$ cat config.mk
export PLATFORM = asap7
export DESIGN_NAME = bcd2bin
export DESIGN_NICKNAME = d
export VERILOG_FILES = /design/src/rtl/bcd2bin_pkg.sv /design/src/rtl/bcd2bin.sv
export SDC_FILE = /design/constraint.sdc
export NUM_CORES = 1
export LEC_CHECK = 0
export ABC_AREA = 1
export BUFFER_PORTS_ARGS = -buffer_cell BUFx2_ASAP7_75t_R
export CORE_MARGIN = 1.5
export CORE_UTILIZATION = 63
export CORNER = BC
export DETAILED_ROUTE_END_ITERATION = 6
export PLACE_DENSITY = 0.84
export RECOVER_POWER = 25
export SETUP_SLACK_MARGIN = 10.0
export SLEW_MARGIN = 20
export SYNTH_ARGS = -nofsm -noshare
export SYNTH_HDL_FRONTEND = slang
export SYNTH_SLANG_ARGS = --single-unit
$ cat constraint.sdc
# times in ps, capacitances in fF
create_clock -name clk -period 415 [get_ports clk]
set_input_delay 124.5 -clock clk [delete_from_list [all_inputs] [get_ports clk]]
set_output_delay 124.5 -clock clk [all_outputs]
set_load 5 [all_outputs]
$ cat src/rtl/bcd2bin_pkg.sv
// Shared types and helpers for the BCD/binary conversion blocks.
// Holds the converter state encoding, result-width sizing and digit validation.
package bcd2bin_pkg;

  typedef enum logic [1:0] {
    ST_IDLE = 2'd0,
    ST_OP   = 2'd1,
    ST_DONE = 2'd2
  } state_t;

  // Smallest width whose range covers every NDIGITS-digit decimal value.
  function automatic int calc_bw(input int ndig);
    longint p;
    int     b;
    p = 1;
    for (int i = 0; i < ndig; i++) p = p * 10;
    b = 0;
    for (int i = 0; i < 63; i++) begin
      if ((longint'(1) << b) < p) b = b + 1;
    end
    return b;
  endfunction

  // Up to 8 digits are supported, so callers pass the value zero-extended to 32 bits.
  function automatic logic bcd_all_valid(input logic [31:0] v, input int ndig);
    logic ok;
    ok = 1'b1;
    for (int i = 0; i < 8; i++) begin
      if (i < ndig && v[4*i +: 4] > 4'd9) ok = 1'b0;
    end
    return ok;
  endfunction

endpackage

$ cat src/rtl/bcd2bin.sv
// Sequential BCD-to-binary converter using reverse double-dabble, one bit per clock.
// Shares the start/ready/done_tick handshake with the binary-to-BCD converter.
module bcd2bin
  import bcd2bin_pkg::*;
#(
  parameter int NDIGITS = 4,
  localparam int BW     = calc_bw(NDIGITS)
) (
  input  logic                 clk,
  input  logic                 rst,
  input  logic                 start,
  input  logic [4*NDIGITS-1:0] bcd,
  output logic                 ready,
  output logic                 done_tick,
  output logic [BW-1:0]        bin,
  output logic                 err
);

  localparam int W  = 4 * NDIGITS;
  localparam int NW = $clog2(W);
  localparam logic [NW-1:0] N_LAST = NW'(W - 1);

  state_t          state_q, state_d;
  logic [W-1:0]    bcd_q, bcd_d;
  logic [W-1:0]    acc_q, acc_d;
  logic [NW-1:0]   n_q, n_d;
  logic [BW-1:0]   bin_q, bin_d;
  logic            err_q, err_d;

  logic [W-1:0]    bcd_sh, bcd_fix, acc_sh;

  // Shift {bcd_q, acc_q} right by one; the LSB of the BCD side feeds the accumulator MSB.
  assign bcd_sh = {1'b0, bcd_q[W-1:1]};
  assign acc_sh = {bcd_q[0], acc_q[W-1:1]};

  for (genvar g = 0; g < NDIGITS; g++) begin : g_fix
    assign bcd_fix[4*g +: 4] = (bcd_sh[4*g +: 4] >= 4'd8) ? (bcd_sh[4*g +: 4] - 4'd3)
                                                           : bcd_sh[4*g +: 4];
  end

  always_comb begin
    state_d = state_q;
    bcd_d   = bcd_q;
    acc_d   = acc_q;
    n_d     = n_q;
    bin_d   = bin_q;
    err_d   = err_q;
    unique case (state_q)
      ST_IDLE: begin
        if (start) begin
          bcd_d = bcd;
          acc_d = '0;
          n_d   = N_LAST;
          if (!bcd_all_valid(32'(bcd), NDIGITS)) begin
            err_d   = 1'b1;
            bin_d   = '0;
            state_d = ST_DONE;
          end else begin
            state_d = ST_OP;
          end
        end
      end
      ST_OP: begin
        bcd_d = bcd_fix;
        acc_d = acc_sh;
        // Results are published only on entry to DONE so bin/err stay stable meanwhile.
        if (n_q == '0) begin
          bin_d   = acc_sh[BW-1:0];
          err_d   = 1'b0;
          state_d = ST_DONE;
        end else begin
          n_d = n_q - NW'(1);
        end
      end
      ST_DONE: state_d = ST_IDLE;
      default: state_d = ST_IDLE;
    endcase
  end

  always_ff @(posedge clk) begin
    if (rst) begin
      state_q <= ST_IDLE;
      bin_q   <= '0;
      err_q   <= 1'b0;
    end else begin
      state_q <= state_d;
      bin_q   <= bin_d;
      err_q   <= err_d;
    end
  end

  // Working registers are always loaded before use, so they carry no reset.
  always_ff @(posedge clk) begin
    bcd_q <= bcd_d;
    acc_q <= acc_d;
    n_q   <= n_d;
  end

  assign ready     = (state_q == ST_IDLE);
  assign done_tick = (state_q == ST_DONE);
  assign bin       = bin_q;
  assign err       = err_q;

endmodule

After elaboration in Yosys (flattened, before gate mapping)
Cells that the tools add are included.
{"block": "classes", "addsub": 5, "magnitude_cmp": 8, "eq_ne": 6, "n_mux": 29, "n_reduce_logical": 7}
{"op": "$pmux 16 s2", "n": 2}
{"op": "$mux 14", "n": 3}
{"op": "$mux 16", "n": 2}
{"op": "$pmux 14 s2", "n": 1}
{"op": "$mux 4", "n": 6}
{"op": "$gt 4x4->1 const B", "n": 4}
{"op": "$ge 4x4->1 const B", "n": 3}
{"op": "$sub 4x2->4 const B", "n": 3}
{"op": "$mux 1", "n": 9}
{"op": "$ne 2x2->1 const B", "n": 4}
{"op": "$pmux 4 s2", "n": 1}
{"op": "$mux 2", "n": 3}
{"op": "$ge 3x4->1 const B", "n": 1}
{"op": "$logic_not 4->1", "n": 1}
{"op": "$pmux 2 s2", "n": 1}
{"op": "$reduce_and 2->1", "n": 2}
{"op": "$reduce_and 4->1", "n": 1}
{"op": "$sub 3x2->4 const B", "n": 1}
{"op": "$sub 4x1->4 const B", "n": 1}
{"op": "$reduce_and 3->1", "n": 1}
{"op": "$eq 2x1->1 const B", "n": 1}
{"op": "$eq 2x2->1 const B", "n": 1}
{"op": "$logic_not 2->1", "n": 1}
{"op": "$pmux 1 s2", "n": 1}
{"op": "$reduce_bool 2->1", "n": 1}
{"block": "totals", "regBits": 53, "in_bits": 19, "output_inout_bits": 17, "word_cells": 61}

Logic depth before layout (Yosys ltp)
Gate-level depths: netlist (run 1).
{"block": "depth", "word_depth": 10, "mapped_depth": 8, "ltp_nobuf": 7}

Least setup slack after synthesis (run 1)
No wires, ideal clock.
{"block": "synth_path", "kind": "flip-flop to output port", "from": "register state_q[0]", "to": "output port done_tick", "t_arrival_ps": 126.3, "required_time_ps": 290.5, "path_slack_ps": 164.2, "stages_incl_launch_ff": 4, "n_path_buf": 1, "path_cell_list": "DFFHQNx1 INVx1 BUFx2 NOR2x1"}
{"block": "synth_via", "elab_chain_cells": 1}
{"element": "start, declared", "line": "bcd2bin.sv:23", "text": "state_t state_q, state_d;"}
{"element": "start signal, assigned", "line": "bcd2bin.sv:86", "text": "state_q <= state_d;"}
{"element": "$eq 2x2->1", "line": "bcd2bin.sv:100", "text": "assign done_tick = (state_q == ST_DONE);"}
{"element": "end, declared", "line": "bcd2bin.sv:14", "text": "output logic done_tick,"}
No other way between the ends.

Final worst setup path (run 1)
{"block": "layout_path", "from": "register state_q[1]", "to": "register bin_q[5], in the netlist bin[5]"}
{"block": "layout_via", "elab_chain_cells": 3, "elab_cells_between_ends": 8, "classes_between": "4 x eq/ne; 1 x mux; 3 x reduce/logical"}
{"element": "$eq 2x1->1 / $logic_not 2->1 (equally long branches)", "line": "bcd2bin.sv:48", "text": "unique case (state_q)"}
{"element": "$ne 2x2->1 (no line) / $reduce_bool 2->1 (equally long branches)"}
{"element": "$reduce_and 4->1 (no line)"}
{"element": "end signal, assigned", "line": "bcd2bin.sv:87", "text": "bin_q <= bin_d;"}
{"element": "end, declared", "line": "bcd2bin.sv:27", "text": "logic [BW-1:0] bin_q, bin_d;"}
Several ways; a longest one is shown, not always the timed one.
A chain may end at the register's enable or synchronous reset.

==> results.md, run 1 <==
- Outcome: completed
- Slowest cell on the critical path: DFFHQNx1
- Max VDD drop: roughly 3400 uV
- Routed M3 length: 275 um
- Reg2reg end: bin[5]
- Flop2flop setup slack: 93 ps
- Hold Crit Class: reg -> reg
- Cell Area, Synth: between 30 and 40 um^2
- CP delay by family, top: compound AO/OA/AOI/OAI gates
- Via/cell ratio: approximately 6.5
- Slew headroom: 0.5321
- Post-CTS Hold Buffers: 0
- Finished Core Util: 0.7210
- Synthesized flop and latch total: 52
- WL final: 570 um
- Critical Path Sink Type: register
- CP max stage delay: 85 ps
- GPL Wtd Cong: 0.5191
- Synthesized netlist cell count: slightly below 300
- Compound-Gate Fraction of Synth Area: 0.3057
- Clock period minus worst slack: 321.6 ps
- CP required: 446 ps
- Drt wl/cell: 1.516 um
- Setup violators final: 0
- PwrDens: around 11000 nW/um^2
- Htree depth: 2
- Die Wd: roughly 11 um
- Layout Nets: 338
- CP dominant cell by count: OAI21x1
- Number of synthesis warnings: 1
- Setup TNS: 0 ps
- RSZ-0062 raised after global routing: false
- Reg-to-Reg Start: state_q[1]
- Startpoint type of the worst setup path: register
- Placed inst area: 41.47 um^2
- CTS tree: built
- Io pins: 36
- Hold Path Depth: 1
- Fillers: 326
- Net count after synthesis: 310
- Share of cells above drive strength 1: 0.2250
- Starting Density: 0.6572
- All-Layer GR Usage: 0.06129
- Area Growth Syn to Fin: 9.698%
- M4 Routed Length: between 30 and 40 um
- Placed Cells incl. Taps: between 300 and 400
- Drt initial violations: 52
- Clock Latency Late Sink: 43 ps
- Clock Root Buffer: BUFx2
- Final Hold Viols: 0
- Adder-cell share of the synthesized area: 0
- Critical path data arrival time: 352 ps
- Reg clk slew, reported paths: 34 ps
- Skew final: around 4.1 ps
- Post-Layout Cell Count: 376
- Crit-path cells: INVx3 > NOR2x1 > INVx2 > OAI21x1 > OAI21x1 > AOI21x1
- Die height: 10.83 um
- Peak Freq: 3109 MHz
- Via count: around 2500
- Post-CTS Resized: 0
- Slew @ Worst Pin: 149.7 ps
- Overflow after GRT: 0
- Core Rows: 28
- Post-DP HPWL: between 400 and 500 um
- Hold path startpoint: acc_q[15]
- Post-synthesis simple-gate area fraction: 0.1989
- Hold endpoint: acc_q[15]
- Wl on M2: 236 um
- Yosys cell types: 28
- Critical path buffer and inverter count: 2
- Router iterations before antenna repair: 2
- Final period util: 0.7750
- CTS sink cnt: 52
- Core box area: around 59 um^2
- Synth async-reset ratio: 0
- # DRC: 0
- Max Buffers Root-to-Sink: 2
- TritonCTS buffer count: 5
- Vias in the first global route: roughly 2300
- Max capacitance violation total: 0
- Syn_area_per_cell: 0.1328 um^2
- Largest net degree at the start of global routing: 27
- Number of diodes: 0
- Leak pwr: 0.02504 uW
- Largest fanout on the critical path: 18
- Fin area: 42.38 um^2
- FF-to-FF path depth: 6
- IO Port Bufs: 35
- XOR/XNOR Fraction of Synth Area: 0.01245
- DIE AREA: between 100 and 150 um^2
- First-pass GRT wire length: 994 um
- ANT nets after route: 0
- Register area share after synthesis: 0.3925
- Final count of pins violating max slew: 0
- Largest family of logic cells by synthesized area: compound AO/OA/AOI/OAI gates
- Setup bufs post-CTS: 0
- Crit Path Class: reg -> reg
- Main synth FF type: DFFHQNx1
report_power, final:
group | switching [uW] | internal [uW] | leakage (uW)
Combinational | 56.3 | 40.6 | 0.0160
Sequential | 23.4 | 214 | 0.00827
Clock | 60.7 | 57.5 | 0.000805
Total | 140 | 312 | 0.0250
cell usage after synthesis (all sizes together), types with 7 or more instances:
master  count  area [um^2]
INV        43        1.968
NOR2       16        1.516
DFFHQN     52        15.16
AND3       19        1.662
OA21       11        1.123
AND2        7       0.6707
AOI21      22        2.566
AO21       25        2.202
NAND2      12        1.166
OAI22       8        1.166
NAND3      15        2.406
BUF        16        1.531
OAI21      35        4.082
metal layers:
layer  track usage  share of wire  vias up
M2          0.1328           0.41     1313
M4         0.02061          0.065       20
M6               0              0        0
M3          0.1242           0.48       93
M5         0.01991          0.035        0
M7               0              0        -
M1               -              -     1027
registers in the layout, summed over array words and instances, names as in the netlist:
register / cells
n_q: 4
bin: 14
bcd_q: 16
state_q: 2
acc_q: 15
err: 1
cell type report:
type,instances,area (um^2),area share
Multi-Input combinational cell,180,19.90,0.4696
Inverter,43,1.968,0.04644
Timing Repair Buffer,37,2.726,0.06433
Sequential cell,52,15.16,0.3578
Tap cell,56,1.633,0.03853
Clock buffer,8,0.9914,0.02339
metrics by stage:
stage | setup slack, ps | power, uW | hold slack [ps]
2_1_floorplan | 164.2 | 333.1 | 33.44
3_3_place_gp | 105.9 | 340.1 | 34.24
3_5_place_dp | 103.9 | 341.5 | 34.46
4_1_cts | 107.9 | 454.0 | 36.17
5_1_grt | 78.17 | 463.9 | 38.04
6_report | 93.39 | 452.4 | 35.69
worst max path at each step:
stage / startpoint / cells after the start / endpoint / slack, ps
after floorplan: state_q[0] / 3 / done_tick / 164
after global placement: start / 5 / state_q[1] / 106
after detailed placement: start / 5 / state_q[1] / 104
after CTS: state_q[0] / 4 / done_tick / 108
after global routing: state_q[1] / 6 / bin[7] / 78
final: state_q[1] / 6 / bin[5] / 93
layout by cell type (no fill, tap or decap), drive strengths merged:
| master | n |
|---|---|
| XNOR2 | 2 |
| AND3 | 19 |
| XOR2 | 1 |
| OAI21 | 35 |
| BUF | 45 |
| INV | 43 |
| OA21 | 11 |
| NOR2 | 16 |
| DFFHQN | 52 |
| AO21 | 25 |
| NAND3 | 15 |
| NAND2 | 12 |
| AOI21 | 22 |
| AO22 | 2 |
| NOR3 | 1 |
| AND4 | 1 |
| AOI211 | 1 |
| AND2 | 7 |
| OAI22 | 8 |
| AO32 | 2 |
kinds of logic after synthesis:
group                  after synthesis
AO/OA/AOI/OAI                      106
XOR/XNOR                             3
buffers and inverters               59
flip-flops                          52
AND/OR/NAND/NOR                     71
Note: power is estimated with default switching activity, not from simulation.
==> inputs of run 2 (changes only) <==
CORE_UTILIZATION = 58   (was 63)
PLACE_DENSITY = 0.78   (was 0.84)
clock period = 310 ps   (was 415 ps; I/O delays follow)
==> results.md, run 2 (same netlist as run 1, synthesis figures left out) <==
- Leak pwr: 0.02518 uW (was 0.02504 uW)
- Number of diodes: 0 (unchanged)
- Post-CTS Hold Buffers: 0 (unchanged)
- # DRC: 0 (unchanged)
- Setup WS post-layout: 50.30 ps (was 93.39 ps)
- Via count: 2504 (was 2453)
- Startpoint type of the worst setup path: register (unchanged)
- CTS sink cnt: 52 (unchanged)
- All-Layer GR Usage: 0.06010 (was 0.06129)
- Hold Crit Class: reg -> reg (unchanged)
- Post-place setup slack: 48.96 ps (was 103.9 ps)
- Layout Nets: 343 (was 338)
- Reg clk slew, reported paths: 33 ps (was 34 ps)
- Core Rows: 29 (was 28)
- Crit Path Class: reg -> out (was reg -> reg)
- Crit-path cells: BUFx3 > NOR2x1 > BUFx2 (was INVx3 > NOR2x1 > INVx2 > OAI21x1 > OAI21x1 > AOI21x1)
- Placed Cells incl. Taps: 375 (was 368)
- Share of cells above drive strength 1: 0.2369 (was 0.2250)
- Post-Layout Cell Count: 383 (was 376)
- Slew headroom: 0.6050 (was 0.5321)
- DIE AREA: 124.6 um^2 (was 117.3 um^2)
- Multi-input logic area: 19.90 um^2 (unchanged)
- Vias in the first global route: 2300 (was 2328)
- Clock Root Buffer: BUFx2 (unchanged)
- GPL Wtd Cong: 0.5096 (was 0.5191)
- Overflow after GRT: 0 (unchanged)
- Top reg by flops: bcd_q (unchanged)
- CP max stage delay: 58 ps (was 85 ps)
- Critical path data arrival time: 167 ps (was 352 ps)
- Starting Density: 0.6092 (was 0.6572)
- CTS tree: built (unchanged)
- Final Hold Viols: 0 (unchanged)
- Area Growth Syn to Fin: 10.26% (was 9.698%)
- Io pins: 36 (unchanged)
- First-pass GRT wire length: 1007 um (was 994 um)
- Sequential cell area: 15.16 um^2 (unchanged)
- Max Buffers Root-to-Sink: 2 (unchanged)
- Htree depth: 2 (unchanged)
- TritonCTS buffer count: 5 (unchanged)
- Drt initial violations: 74 (was 52)
- Pwr Total: 579.6 uW (was 452.4 uW)
- Final period util: 0.8378
- Core box area: 63.42 um^2 (was 58.79 um^2)
- Critical Path Sink Type: output port (was register)
- Peak Freq: 3851 MHz
- Drt wl/cell: 1.548 um (was 1.516 um)
- Setup violators final: 0 (unchanged)
- Largest net degree at the start of global routing: 27 (unchanged)
- Router iterations before antenna repair: 2 (unchanged)
- Commonest cells after routing, fill and taps aside: 52 x DFFHQNx1, 43 x BUFx2, 40 x INVx1 (was 52 x DFFHQNx1, 41 x BUFx2, 40 x INVx1)
- Flip-flop count of the largest register after layout: 16 (unchanged)
- Slew @ Worst Pin: 126.4 ps (was 149.7 ps)
- CP required: 217 ps (was 446 ps)
- Setup TNS: 0 ps (unchanged)
- Fillers: 359 (was 326)
- Wl on M2: 242 um (was 236 um)
- WL final: 593 um (was 570 um)
- Slowest cell on the critical path: DFFHQNx1 (unchanged)
- Setup bufs post-CTS: 0 (unchanged)
- Final count of pins violating max slew: 0 (unchanged)
- RSZ-0062 raised after global routing: false (unchanged)
- Die Wd: 11.16 um (was 10.83 um)
- Clock Latency Late Sink: 42 ps (was 43 ps)
- Hold WS: 36.80 ps (was 35.69 ps)
- Skew final: 3.935 ps (was 4.133 ps)
- IO Port Bufs: 35 (unchanged)
- Via/cell ratio: 6.538 (was 6.524)
- Outcome: completed (unchanged)
- Post-DP HPWL: 462.6 um (was 432.4 um)
- ANT nets after route: 0 (unchanged)
- Max VDD drop: 3157 uV (was 3369 uV)
- PwrDens: 13610 nW/um^2 (was 10670 nW/um^2)
- Post-CTS Resized: 0 (unchanged)
- Routed M3 length: 287 um (was 275 um)
- Most common cell after layout, fill and taps aside: DFFHQNx1 (unchanged)
- Die height: 11.16 um (was 10.83 um)
- M4 Routed Length: 42 um (was 37 um)
- Largest fanout on the critical path: 14 (was 18)
- Max capacitance violation total: 0 (unchanged)
- Clock period minus worst slack: between 200 and 300 ps
==> run 2: cell types whose count changed in the layout (fill, tap and decap cells not counted), sizes merged <==
cell,delta
BUF,+4
INV,+1
==> run 2: area by class of cell <==
type                    instances  share of cell area
clock buffers                   7             0.01574
clock inverters                 1            0.001711
inverters                      43             0.04620
multi-input cells             180              0.4671
flip-flops and latches         52              0.3559
well taps                      58             0.03970
repair buffers                 42             0.07358
==> run 2: worst max-delay path, delay by kind of cell, from the launching register on <==
family | cells | cell delay (ps)
AND/OR/NAND/NOR | 1 | 13
buffers and inverters | 2 | 49
flip-flops | 1 | 58
==> run 2: path summary, 6_finish.rpt <==
| check | from | end | slack [ps] | depth (start not counted) |
|---|---|---|---|---|
| hold reg to reg | acc_q[15] | acc_q[15] | 37 | 1 |
| setup reg to reg | state_q[1] | bin[6] | 66 | 6 |
| hold / removal | acc_q[15] | acc_q[15] | 37 | 1 |
| setup / recovery | state_q[1] | done_tick | 50 | 3 |
==> run 2: stage by stage <==
| stage | util | cell area, um^2 |
|---|---|---|
| floorplan | - | 38.64 |
| global placement | 0.6616 | 41.96 |
| detailed placement | 0.6616 | 41.96 |
| CTS | 0.6733 | 42.70 |
| global route | 0.6717 | 42.60 |
| finish | 0.6717 | 42.60 |
==> run 2: where the power goes <==
group          total, uW  internal [uW]  switching, uW
Sequential           316            286           29.6
Combinational        134           56.1           78.4
Clock                129           50.1           79.3
==> run 2: per-layer routing <==
metal	track usage	up-vias	part of all wire
M1	-	1037	-
M2	0.1295	1334	0.41
M3	0.1230	111	0.48
M4	0.02034	22	0.071
M5	0.01800	0	0.035
M6	0	0	0
M7	0	-	0
==> inputs of run 3 (changes only) <==
clock period = 260 ps   (was 310 ps; I/O delays follow)
==> results.md, run 3 (same netlist as run 1, synthesis figures left out) <==
- RSZ-0062 raised after global routing: false (unchanged)
- Setup bufs post-CTS: 0 (unchanged)
- Final Hold Viols: 0 (unchanged)
- Hold Crit Class: reg -> reg (unchanged)
- Vias in the first global route: 2440 (was 2300)
- Clock period minus worst slack: 238.4 ps
- Starting Density: 0.6092 (unchanged)
- GPL Wtd Cong: 0.5057 (was 0.5096)
- Die Wd: 11.16 um (unchanged)
- ANT nets after route: 0 (unchanged)
- Number of diodes: 0 (unchanged)
- Clock Root Buffer: BUFx2 (unchanged)
- First-pass GRT wire length: 1025 um (was 1007 um)
- Final period util: 0.9169
- Layout Nets: 344 (was 343)
- Sequential cell area: 15.16 um^2 (unchanged)
- Io pins: 36 (unchanged)
- Fillers: 360 (was 359)
- Flop2flop setup slack: 37 ps (was 66 ps)
- Post-CTS Resized: 0 (unchanged)
- Largest fanout on the critical path: 16 (was 14)
- Crit Path Class: reg -> out (unchanged)
- Reg clk slew, reported paths: 33 ps (about the same)
- Slew headroom: 0.6657 (was 0.6050)
- TritonCTS buffer count: 5 (unchanged)
- Setup violators final: 0 (unchanged)
- WL final: 589 um (was 593 um)
- Most common cell after layout, fill and taps aside: DFFHQNx1 (unchanged)
- Share of cells above drive strength 1: 0.2393 (was 0.2369)
- Setup TNS: 0 ps (unchanged)
- Area Growth Syn to Fin: 11.09% (was 10.26%)
- # DRC: 0 (unchanged)
- Skew final: 3.534 ps (was 3.935 ps)
- Max capacitance violation total: 0 (unchanged)
- Slew @ Worst Pin: 107.0 ps (was 126.4 ps)
- Peak Freq: 4195 MHz
- DIE AREA: 124.6 um^2 (unchanged)
- Clock Latency Late Sink: 42 ps (about the same)
- Drt initial violations: 34 (was 74)
- Outcome: completed (unchanged)
- Drt wl/cell: 1.534 um (was 1.548 um)
- IO Port Bufs: 35 (unchanged)
- Multi-input logic area: 19.90 um^2 (unchanged)
- Post-DP HPWL: 452.3 um (was 462.6 um)
- Core Rows: 29 (unchanged)
- Commonest cells after routing, fill and taps aside: 52 x DFFHQNx1, 44 x BUFx2, 40 x INVx1 (was 52 x DFFHQNx1, 43 x BUFx2, 40 x INVx1)
- Core box area: 63.42 um^2 (unchanged)
- Placed inst area: 42.11 um^2 (was 41.96 um^2)
- Startpoint type of the worst setup path: register (unchanged)
- Flip-flop count of the largest register after layout: 16 (unchanged)
- Router iterations before antenna repair: 4 (was 2)
- Critical path data arrival time: 160 ps (was 167 ps)
- Top reg by flops: bcd_q (unchanged)
- Via count: 2451 (was 2504)
- PwrDens: 16880 nW/um^2 (was 13610 nW/um^2)
- Post-CTS Hold Buffers: 0 (unchanged)
- Htree depth: 2 (unchanged)
- Fin area: 42.92 um^2 (was 42.60 um^2)
- Max VDD drop: 5124 uV (was 3157 uV)
- Largest net degree at the start of global routing: 27 (unchanged)
- Die height: 11.16 um (unchanged)
- Via/cell ratio: 6.383 (was 6.538)
- Leak pwr: 0.02545 uW (was 0.02518 uW)
- Max Buffers Root-to-Sink: 2 (unchanged)
- CP required: 182 ps (was 217 ps)
- Overflow after GRT: 0 (unchanged)
- Critical Path Sink Type: output port (unchanged)
- CTS tree: built (unchanged)
- CTS sink cnt: 52 (unchanged)
- Final count of pins violating max slew: 0 (unchanged)
- All-Layer GR Usage: 0.06176 (was 0.06010)
[run 3: changes by cell type in the layout (fill, tap and decap cells not counted), sizes merged]
cell,previous run,this run
INV,44,43
BUF,49,51
[run 3: cell type report]
cell class / count / share of cell area
Clock buffer: 8 / 0.02310
Inverter: 43 / 0.04586
Multi-Input combinational cell: 180 / 0.4637
Sequential cell: 52 / 0.3533
Tap cell: 58 / 0.03940
Timing Repair Buffer: 43 / 0.07473
[run 3: worst paths after layout]
check,from,endpoint,depth (start not counted)
setup / recovery,state_q[1],done_tick,3
hold / removal,acc_q[15],acc_q[15],1
setup reg to reg,state_q[1],bcd_q[4],6
hold reg to reg,acc_q[15],acc_q[15],1
[run 3: metrics by stage]
stage | util | std cells | worst slack (ps) | power, uW | hold WS (ps)
6_report | 0.6768 | 384 | 21.61 | 724.6 | 37.35
5_1_grt | 0.6768 | 384 | 13.87 | 745.3 | 38.59
4_1_cts | 0.6795 | 384 | 19.85 | 728.2 | 37.72
3_5_place_dp | 0.6639 | 376 | 37.78 | 550.9 | 36.09
3_3_place_gp | 0.6639 | 376 | 39.63 | 548.8 | 34.52
2_1_floorplan | - | 291 | 55.74 | 531.6 | 33.44
[run 3: worst max-delay path: stages (launching register included)]
cell      delay [ps]
DFFHQNx1          54
BUFx3             30
NOR2x1            13
BUFx2             21
[run 3: metal layers]
metal / wire [um] / GRT usage
M3: 301 / 0.1379
M5: 21 / 0.01833
M4: 37 / 0.02163
M6: 0 / 0
M7: 0 / 0
M2: 228 / 0.1191
[run 3: power breakdown]
group	switching, uW	internal, uW
combinational	93.6	67.7
clock	95.0	91.7
sequential	35.3	341
